[src/rtl/dmem_pkg.sv]
// Shared encodings for the data-memory controller: access sizes, FSM state type and RAM geometry.
package dmem_pkg;

  localparam int RAM_ADDR_W = 11;

  localparam logic [1:0] SZ_BYTE = 2'd0;
  localparam logic [1:0] SZ_HALF = 2'd1;
  localparam logic [1:0] SZ_WORD = 2'd2;

  typedef logic [1:0] state_t;

  localparam state_t ST_IDLE   = 2'd0;
  localparam state_t ST_ACCESS = 2'd1;
  localparam state_t ST_WRITE  = 2'd2;
  localparam state_t ST_RESP   = 2'd3;

  // Size code 3 is an alias of word.
  function automatic logic is_word(input logic [1:0] size);
    return (size == SZ_WORD) || (size == 2'd3);
  endfunction

endpackage

[src/rtl/dmem_lane_align.sv]
// Combinational lane logic: load byte/half extract with sign/zero extension, and store lane merge.
module dmem_lane_align
  import dmem_pkg::*;
(
  input  logic [1:0]  size,
  input  logic        is_unsigned,
  input  logic [1:0]  offset,
  input  logic [31:0] wdata,
  input  logic [31:0] rd_data,
  output logic [31:0] load_data,
  output logic [31:0] merge_data
);

  logic [15:0] low_s;

  // Shift the addressed lane down to bit 0, then extend or merge by size.
  always_comb begin
    low_s      = 16'(rd_data >> {offset, 3'b000});
    load_data  = rd_data;
    merge_data = wdata;
    case (size)
      SZ_BYTE: begin
        load_data = {{24{~is_unsigned & low_s[7]}}, low_s[7:0]};
        case (offset)
          2'd0:    merge_data = {rd_data[31:8], wdata[7:0]};
          2'd1:    merge_data = {rd_data[31:16], wdata[7:0], rd_data[7:0]};
          2'd2:    merge_data = {rd_data[31:24], wdata[7:0], rd_data[15:0]};
          2'd3:    merge_data = {wdata[7:0], rd_data[23:0]};
          default: merge_data = rd_data;
        endcase
      end
      SZ_HALF: begin
        load_data = {{16{~is_unsigned & low_s[15]}}, low_s[15:0]};
        if (offset[1]) begin
          merge_data = {wdata[15:0], rd_data[15:0]};
        end else begin
          merge_data = {rd_data[31:16], wdata[15:0]};
        end
      end
      default: begin
        load_data  = rd_data;
        merge_data = wdata;
      end
    endcase
  end

endmodule

[src/rtl/dmem_ctrl.sv]
// Single-outstanding data-memory controller over an async-read word RAM.
// Define DMEM_MISALIGN_EXC_EN to report misaligned half/word accesses via resp_err.
module dmem_ctrl
  import dmem_pkg::*;
#(
  parameter int ADDR_W = RAM_ADDR_W
) (
  input  logic              clk,
  input  logic              resetn,
  input  logic              req_valid,
  output logic              req_ready,
  input  logic              req_wr,
  input  logic [1:0]        req_size,
  input  logic              req_unsigned,
  input  logic [31:0]       req_addr,
  input  logic [31:0]       req_wdata,
  output logic              resp_valid,
  input  logic              resp_ready,
  output logic [31:0]       resp_rdata,
  output logic              resp_err,
  output logic [ADDR_W-1:0] ram_addr,
  output logic              ram_wr_en,
  output logic [31:0]       ram_wr_data,
  input  logic [31:0]       ram_rd_data
);

  state_t            state_q, state_d;
  logic              wr_q, wr_d;
  logic [1:0]        size_q, size_d;
  logic              uns_q, uns_d;
  logic [ADDR_W+1:0] addr_q, addr_d;
  logic [31:0]       wdata_q, wdata_d;
  logic [31:0]       merge_q, merge_d;
  logic              resp_valid_q, resp_valid_d;
  logic              resp_err_q, resp_err_d;
  logic [31:0]       resp_rdata_q, resp_rdata_d;

  logic [1:0]        offset_s;
  logic              misalign_s;
  logic [31:0]       load_data_s;
  logic [31:0]       merge_data_s;
  logic              unused_s;

  assign unused_s = ^req_addr[31:ADDR_W+2];

`ifdef DMEM_MISALIGN_EXC_EN
  assign misalign_s = ((size_q == SZ_HALF) && addr_q[0]) ||
                      (is_word(size_q) && (addr_q[1:0] != 2'b00));
`else
  assign misalign_s = 1'b0;
`endif

  // Effective lane offset: low bits that would misalign the access are forced to zero.
  always_comb begin
    case (size_q)
      SZ_BYTE: offset_s = addr_q[1:0];
      SZ_HALF: offset_s = {addr_q[1], 1'b0};
      default: offset_s = 2'b00;
    endcase
  end

  dmem_lane_align u_lane_align (
    .size        (size_q),
    .is_unsigned (uns_q),
    .offset      (offset_s),
    .wdata       (wdata_q),
    .rd_data     (ram_rd_data),
    .load_data   (load_data_s),
    .merge_data  (merge_data_s)
  );

  // Next-state and response computation.
  always_comb begin
    state_d      = state_q;
    wr_d         = wr_q;
    size_d       = size_q;
    uns_d        = uns_q;
    addr_d       = addr_q;
    wdata_d      = wdata_q;
    merge_d      = merge_q;
    resp_valid_d = resp_valid_q;
    resp_err_d   = resp_err_q;
    resp_rdata_d = resp_rdata_q;
    case (state_q)
      ST_IDLE: begin
        if (req_valid) begin
          wr_d    = req_wr;
          size_d  = req_size;
          uns_d   = req_unsigned;
          addr_d  = req_addr[ADDR_W+1:0];
          wdata_d = req_wdata;
          state_d = ST_ACCESS;
        end else begin
          state_d = ST_IDLE;
        end
      end
      ST_ACCESS: begin
        resp_valid_d = 1'b1;
        resp_err_d   = misalign_s;
        resp_rdata_d = 32'd0;
        if (misalign_s) begin
          state_d = ST_RESP;
        end else if (!wr_q) begin
          resp_rdata_d = load_data_s;
          state_d      = ST_RESP;
        end else if (is_word(size_q)) begin
          state_d = ST_RESP;
        end else begin
          resp_valid_d = 1'b0;
          merge_d      = merge_data_s;
          state_d      = ST_WRITE;
        end
      end
      ST_WRITE: begin
        resp_valid_d = 1'b1;
        resp_err_d   = 1'b0;
        resp_rdata_d = 32'd0;
        state_d      = ST_RESP;
      end
      ST_RESP: begin
        if (resp_ready) begin
          resp_valid_d = 1'b0;
          resp_err_d   = 1'b0;
          resp_rdata_d = 32'd0;
          state_d      = ST_IDLE;
        end else begin
          state_d = ST_RESP;
        end
      end
      default: begin
        resp_valid_d = 1'b0;
        resp_err_d   = 1'b0;
        resp_rdata_d = 32'd0;
        state_d      = ST_IDLE;
      end
    endcase
  end

  // State and response registers with synchronous active-low reset.
  always_ff @(posedge clk) begin
    if (!resetn) begin
      state_q      <= ST_IDLE;
      wr_q         <= 1'b0;
      size_q       <= SZ_BYTE;
      uns_q        <= 1'b0;
      addr_q       <= '0;
      wdata_q      <= 32'd0;
      merge_q      <= 32'd0;
      resp_valid_q <= 1'b0;
      resp_err_q   <= 1'b0;
      resp_rdata_q <= 32'd0;
    end else begin
      state_q      <= state_d;
      wr_q         <= wr_d;
      size_q       <= size_d;
      uns_q        <= uns_d;
      addr_q       <= addr_d;
      wdata_q      <= wdata_d;
      merge_q      <= merge_d;
      resp_valid_q <= resp_valid_d;
      resp_err_q   <= resp_err_d;
      resp_rdata_q <= resp_rdata_d;
    end
  end

  assign req_ready  = (state_q == ST_IDLE);
  assign resp_valid = resp_valid_q;
  assign resp_err   = resp_err_q;
  assign resp_rdata = resp_rdata_q;
  assign ram_addr   = addr_q[ADDR_W+1:2];

  // Gated by resetn so a reset landing on a write cycle never reaches the RAM.
  assign ram_wr_en = resetn &&
                     (((state_q == ST_ACCESS) && wr_q && is_word(size_q) && !misalign_s) ||
                      (state_q == ST_WRITE));
  assign ram_wr_data = (state_q == ST_WRITE) ? merge_q : wdata_q;

endmodule

[config.mk]
export PLATFORM = ihp-sg13g2
export DESIGN_NAME = dmem_ctrl
export DESIGN_NICKNAME = d
export VERILOG_FILES = /design/src/rtl/dmem_pkg.sv /design/src/rtl/dmem_lane_align.sv /design/src/rtl/dmem_ctrl.sv
export SDC_FILE = /design/constraint.sdc
export NUM_CORES = 1
export LEC_CHECK = 0
export ABC_AREA = 1
export BUFFER_PORTS_ARGS = -buffer_cell sg13g2_buf_2
export CAP_MARGIN = 20
export CORE_ASPECT_RATIO = 0.75
export CORE_MARGIN = 20
export CORE_UTILIZATION = 47
export CTS_BUF_LIST = sg13g2_buf_2 sg13g2_buf_4 sg13g2_buf_8
export DETAILED_ROUTE_END_ITERATION = 10
export HOLD_SLACK_MARGIN = 0.12
export PLACE_DENSITY_LB_ADDON = 0.1
export SLEW_MARGIN = 15
export SYNTH_ARGS = -nofsm -noshare
export SYNTH_HDL_FRONTEND = slang
export SYNTH_SLANG_ARGS = --single-unit
[constraint.sdc]
create_clock -name clk -period 3.3 [get_ports clk]
set_input_delay 0.66 -clock clk [delete_from_list [all_inputs] [get_ports clk]]
set_output_delay 0.66 -clock clk [all_outputs]
set_load 0.01 [all_outputs]
==> impl_results.md, run 1 <==
- Status: finished with violations
- Violated checks: fanout limit
- Row cnt: 35
- Number of remaining DRC errors: 0
- Critical Path Sink Type: primary output
- Beginning of the worst hold path: addr_q[11]
- Filler cell count in the final layout: approximately 1300
- CP Class: flop to primary output
- Pin count of the biggest net entering global routing: 17
- Post-synthesis cell type count: 22
- Tightest Pin Transition: around 0.44 ns
- Cell leakage power: 627 nW
- Kind of path behind the tightest hold check: flop to flop
- Most numerous cell types in the synthesized netlist: 146 x nand2_1, 143 x o21ai_1, 135 x a21oi_1
- Effective utilization at floorplan: roughly 48%
- Number of antenna violations at the first check in global routing: 0
- Number of buffers inserted by hold repair at cts: 0
- Fraction of layout instances using a drive strength above 1: about 22%
- Post-layout minimum cycle time: 2.33 ns
- Die Area: around 39000 um^2
- Number of hold-slack violations in the final timing report: 0
- Synthesis warning total: 1
- Flop and latch count out of synthesis: approximately 120
- Worst slew margin: 82.6%
- Master cell of the clock root buffer: buf_8
- Area of all sequential standard cells: approximately 5700 um^2
- I/O Pins: 183
- Fraction of the yosys area taken by sequential cells: 49.8%
- Routed wirelength normalized by instance count: approximately 25 um
- Overall via count from detail_route: ~6300
- Startpoint of the worst-slack reg-to-reg timing path: state_q[1]
- Core region area: 23800 um^2
- Yosys top cell area share: between 40% and 50%
- Footprint of the multi-input gates: 4700 um^2
- Setup total negative slack: 0 ns
- Count leader, synth: nand2_1
- Dpl ws: around 1.3 ns
- Routability cong.: about 0.56
- Total placed instance area: about 14000 um^2
- Fin area: ~15000 um^2
- Syn Std Cell Area: between 10000 and 15000 um^2
- Top area cells in the synthesized netlist: dfrbpq_1 50%, o21ai_1 11%, a21oi_1 11%, nand2_1 9.3%, buf_1 3.7%
- Detail Placement HPWL: ~23000 um
- CTS tree: done
- Worst setup skew after layout: about 0.0067 ns
- Layout-stage area growth over the synthesis result: 30.4%
- Number of pins exceeding their max-slew limit in the final report: 0
- Required time of the worst setup path: about 2.6 ns
- Number of max-cap violations: 0
- Startpoint type of the worst setup path: flop
- Setup ws final: between 0.9 and 1 ns
- Pwr Density: slightly above 300 nW/um^2
- Maximum fanout encountered on the critical timing path: 8
- Setup repair after global routing missed its margin: false
- Wire length of the first global-routing pass: 43700 um
- Number of port buffers: roughly 160
- Postcts setup bufs: 0
- GRT Util Overall: about a tenth
- Number of instances in the synthesized netlist: 791
- Clock-pin transition on the worst setup and hold timing paths: ~0.020 ns
- Horiz. Die Dim: approximately 220 um
- Crit path arrival time: approximately 1.7 ns
- Ys flop type: dfrbpq_1
- Per-instance average area after synthesis: approximately 14 um^2
- Detailed router's first-iteration violation count: 250
- Number of placed instances, taps included: 1075
- Post-Layout Cell Count: 1136
- Count of TritonRoute iterations in the first routing pass: 4
- Max-fanout violation count: 1
- Tapcells inserted: 0
- CTS Sinks: 116
- Number of failing setup endpoints in the final timing report: 0
- TritonCTS buffer count: between 40 and 50
- Total Nets Final: 1230
- Total Routed Length: 28800 um
- Vertical die dimension: approximately 180 um
- Cell depth of the worst hold path: 2
- Total congestion overflow after global routing: 0
- Worst ir drop on vdd: 11600 uV
- Worst setup path start: state_q[1]
- Final ANT Viol Nets: 0
- Fmax: ~430 MHz
- Via count of the first global-routing pass: 6519
- Resized Gates After CTS: 0
- Largest buffer count on any clock path: 3
- Number of vias per cell: 5.52
- Depth of the worst register-to-register path: 8
- H-Tree Level Count: 5
- Number of diodes added for antenna fixing: 0
- Clock latency on the worst-skew pair: around 0.3 ns
- Biggest area consumer among synthesized cells: dfrbpq_1
- Share of the cycle needed by the critical path after routing: 70.5%
registers in the layout, summed over array words and instances, names as in the netlist:
register    cells
resp_valid      1
wr_q            1
state_q         2
uns_q           1
addr_q         13
resp_rdata     32
size_q          2
wdata_q        32
merge_q        32
power by group:
part / total (W) / switching [W] / internal (W)
clock network: 0.00161 / 0.000514 / 0.00109
registers: 0.00217 / 0.0000630 / 0.00211
logic: 0.000711 / 0.000463 / 0.000247
total: 0.00449 / 0.00104 / 0.00345
worst paths after layout:
| kind | to | slack [ns] |
|---|---|---|
| worst min register to register | addr_q[11] | 0.29 |
| worst max-delay path | ram_wr_data[9] | 0.97 |
| worst min-delay path | addr_q[11] | 0.29 |
| worst max register to register | merge_q[30] | 1.58 |
critical path, stage by stage, from the launching register on:
cell and delay, ns:
dfrbpq_1 0.19, inv_1 0.06, nor2_1 0.25, buf_1 0.24, buf_1 0.17, buf_1 0.18, nand2_1 0.08, o21ai_1 0.06
buf_2 0.12
final cells by class:
cell class	instances	share of cell area, %
Clock buffer	49	7.76
Clock inverter	12	0.439
Inverter	71	2.68
Multi-Input combinational cell	532	31.6
Sequential cell	116	38.2
Tie cell	117	5.70
Timing Repair Buffer	239	13.6
per-stage QoR:
step | power (W) | utilization, % | hold slack (ns)
2_1_floorplan | 0.00262 | - | 0.264
3_3_place_gp | 0.00288 | 57.5 | 0.278
3_5_place_dp | 0.00289 | 57.5 | 0.279
4_1_cts | 0.00450 | 62.7 | 0.289
5_1_grt | 0.00467 | 62.7 | 0.302
6_report | 0.00449 | 62.7 | 0.287
cell usage in the layout (no fill, tap or decap), types with 8 or more instances in the layout:
cell,synthesis,layout
nand3_1,22,22
tiehi,1,116
inv_1,68,80
buf_8,6,49
dfrbpq_1,116,116
o21ai_1,143,143
a221oi_1,8,8
nor2_1,20,20
a21oi_2,10,10
a21oi_1,135,135
nor2_2,8,8
a22oi_1,21,21
nand2_2,16,16
buf_2,4,164
nand2_1,146,146
buf_1,59,75
cell families after synthesis:
family	count (synthesis)	share of synthesized area, %
other	2	0.127
AO/OA/AOI/OAI	317	26.4
flip-flops	116	49.8
AND/OR/NAND/NOR	215	14.8
buffers and inverters	141	8.93
layer usage:
metal   vias up  GRT usage [%]  wire [um]
Metal5        -              0         43
Metal4        4          0.149        784
Metal3      140           17.8      14100
Metal2     2822           22.4      13900
Metal1     3310              -          -
Power figures use the tool's default switching activity.
==> run 2, diff against run 1 <==
- clock period: 3.3 -> 2.2 ns (I/O delays scaled with it)
==> run 2 against run 1 <==
  * The flow still finishes with violations (fanout limit)
  * Clock skew grew 0.0026 ns
  * Clock power increased by 50%
  * First-iteration DRC count is 12% higher
  * Total power is 51% higher
  * Count of clock-buffer cells in the layout did not move
  * Non-clock buffer count is 7 higher
  * Cell area rose by 0.62%
  * Sequential share of layout area fell by 0.24 points
  * Setup slack got worse by 0.70 ns
  * Routed wire length is 1.6% higher
  * Die area unchanged
  * Sequential cell count stayed put
  * Critical endpoint is now ram_wr_data[7]
  * Largest cell class unchanged
==> impl_results.md, run 2 (same netlist as run 1, synthesis figures left out) <==
- Overall via count from detail_route: 6294 (+0.29%)
- Worst path cell trace: inv_1, nor2_1, buf_8, buf_2, nand2_1, o21ai_1, buf_2
- Number of hold-slack violations in the final timing report: 0 (unchanged)
- Crit path arrival time: 1.49 ns (-0.18 ns)
- Post-layout minimum cycle time: slightly below 2 ns
- Crit-path most repeated cell: buf_2
- Number of remaining DRC errors: 0 (unchanged)
- I/O Pins: 183 (unchanged)
- Status: finished with violations
- Total placed instance area: 13800 um^2 (+0.68%)
- Cell depth of the worst hold path: 2 (unchanged)
- Count of TritonRoute iterations in the first routing pass: 5 (+1)
- Depth of the worst register-to-register path: 8 (unchanged)
- CTS tree: done
- Fin area: 15000 um^2 (+0.62%)
- Number of pins exceeding their max-slew limit in the final report: 0 (unchanged)
- Max-fanout violation count: 1 (unchanged)
- Cell leakage power: 626 nW (-0.24%)
- Final ANT Viol Nets: 0 (unchanged)
- Worst setup path start: state_q[1]
- Worst slew margin: 81.2% (-1.4 points)
- Worst setup skew after layout: 0.00924 ns (+0.00255 ns)
- Required time of the worst setup path: 1.76 ns (-0.88 ns)
- Violated checks: fanout limit
- Clock latency on the worst-skew pair: 0.30 ns (about the same)
- Row cnt: 35 (unchanged)
- Pwr Density: 451 nW/um^2 (+50%)
- Cell Int Power: 0.00519 W (+50%)
- Number of vias per cell: 5.51 (-0.33%)
- Setup slack on the worst flop-to-flop path: 0.58 ns (-1.00 ns)
- Number of buffers inserted by hold repair at cts: 0 (unchanged)
- Worst ir drop on vdd: 22300 uV (+92%)
- Effective utilization at floorplan: 48.1% (unchanged)
- Switching power: 0.00157 W (+51%)
- Pin count of the biggest net entering global routing: 17 (unchanged)
- Postcts setup bufs: 0 (unchanged)
- Largest buffer count on any clock path: 3 (unchanged)
- DR WL Metal4: 560 um (-29%)
- Die Area: 38500 um^2 (unchanged)
- Sequential share of power: 48.1% (-0.2 points)
- Commonest cells after routing, fill and taps aside: 165 x buf_2, 146 x nand2_1, 143 x o21ai_1
- Share of the cycle needed by the critical path after routing: between 80 and 90%
- Via count of the first global-routing pass: 6617 (+1.5%)
- Layout-stage area growth over the synthesis result: 31.2%
- Post-route Metal2 wirelength: 14400 um (+3.6%)
- Number of antenna violations at the first check in global routing: 0 (unchanged)
- Beginning of the worst hold path: addr_q[12]
- CTS Sinks: 116 (unchanged)
- TritonCTS buffer count: 49 (unchanged)
- Number of max-cap violations: 0 (unchanged)
- Number of port buffers: 162 (unchanged)
- Clock power frac: 35.6% (-0.2 points)
- CP Class: flop to primary output
- Detail Placement HPWL: 23700 um (+1.1%)
- GRT Util Overall: 9.97% (-0.013 points)
- Wire length of the first global-routing pass: 43700 um (+0.12%)
- Worst-path cell with the longest stage delay: nor2_1
- Most common cell after layout, fill and taps aside: buf_2
- Clock-pin transition on the worst setup and hold timing paths: 0.02 ns (about the same)
- Tapcells inserted: 0 (unchanged)
- Setup repair after global routing missed its margin: false
- Fraction of layout instances using a drive strength above 1: 22.2% (+0.22 points)
- Master cell of the clock root buffer: buf_8
- Total Nets Final: 1237 (+0.57%)
- Total congestion overflow after global routing: 0 (unchanged)
- Routed wirelength normalized by instance count: 25.6 um (+0.95%)
- Routed wl Metal3: 14300 um (+1.4%)
- Core region area: 23800 um^2 (unchanged)
- Longest individual stage delay on the worst path: 0.38 ns (+0.13 ns)
- Critical Path Sink Type: primary output
- Vertical die dimension: 175 um (unchanged)
- Fmax: between 500 and 600 MHz
- Total Routed Length: 29300 um (+1.6%)
- Gate power share: 16.2% (+0.4 points)
- Kind of path behind the tightest hold check: flop to flop
- Resized Gates After CTS: 0 (unchanged)
- Setup total negative slack: 0 ns (unchanged)
- Worst hold path endpoint: addr_q[12]
- Maximum fanout encountered on the critical timing path: 8 (unchanged)
- Number of failing setup endpoints in the final timing report: 0 (unchanged)
- Tightest Pin Transition: 0.472 ns (+0.0360 ns)
- Startpoint type of the worst setup path: flop
- Worst R2R End: merge_q[25]
- Routability cong.: 0.557 (+0.13%)
- H-Tree Level Count: 5 (unchanged)
- Detailed router's first-iteration violation count: 280 (+12%)
- Horiz. Die Dim: 220 um (unchanged)
- Number of diodes added for antenna fixing: 0 (unchanged)
- Proportion of total power due to net switching: 23.2% (+0.037 points)
- Startpoint of the worst-slack reg-to-reg timing path: state_q[1]
-- run 2: worst max-delay path by stage --
stage	to	slack (ns)	cells after the start
floorplan	ram_wr_en	0.92	3
global placement	ram_wr_data[3]	0.56	7
detailed placement	ram_wr_data[3]	0.55	7
CTS	ram_wr_data[3]	0.22	7
global route	ram_wr_data[4]	0.11	7
finish	ram_wr_data[7]	0.27	7
-- run 2: critical path: cells and delay by family, from the launching register on --
kind / cells / cell delay, ns
buf+inv: 4 / 0.50
flops: 1 / 0.19
compound gates: 1 / 0.07
simple gates: 2 / 0.43
-- run 2: layer usage --
metal   vias up  global-route usage (%)  share of wire (%)
Metal1     3334                       -                  -
Metal2     2831                    22.3                 49
Metal3      121                    18.0                 49
Metal4        8                       0                1.9
Metal5        -                       0              0.082
-- run 2: power groups by stage --
| stage | clock network [W] | logic, W | registers, W |
|---|---|---|---|
| after floorplan | 0 | 0.000681 | 0.00325 |
| after global placement | 0 | 0.00107 | 0.00327 |
| after detailed placement | 0 | 0.00109 | 0.00327 |
| after CTS | 0.00242 | 0.00109 | 0.00325 |
| after global routing | 0.00253 | 0.00123 | 0.00327 |
| final | 0.00241 | 0.00110 | 0.00325 |
-- run 2: per-stage QoR --
stage / instances / setup slack (ns) / hold slack, ns / utilization (%) / total power (W)
6_report: 1143 / 0.269 / 0.287 / 63.1 / 0.00676
5_1_grt: 1143 / 0.105 / 0.306 / 63.1 / 0.00702
4_1_cts: 1143 / 0.218 / 0.290 / 63.1 / 0.00677
3_5_place_dp: 1082 / 0.551 / 0.283 / 57.9 / 0.00436
3_3_place_gp: 1082 / 0.563 / 0.277 / 57.9 / 0.00434
2_1_floorplan: 906 / 0.918 / 0.264 / - / 0.00393
-- run 2: area by class of cell --
type	count	area (um^2)
clock buffer	49	1160
clock inverter	12	65.3
fill	1307	8770
inverter	71	399
multi-input combinational	532	4700
sequential	116	5680
tie	117	849
timing repair buffer	246	2120
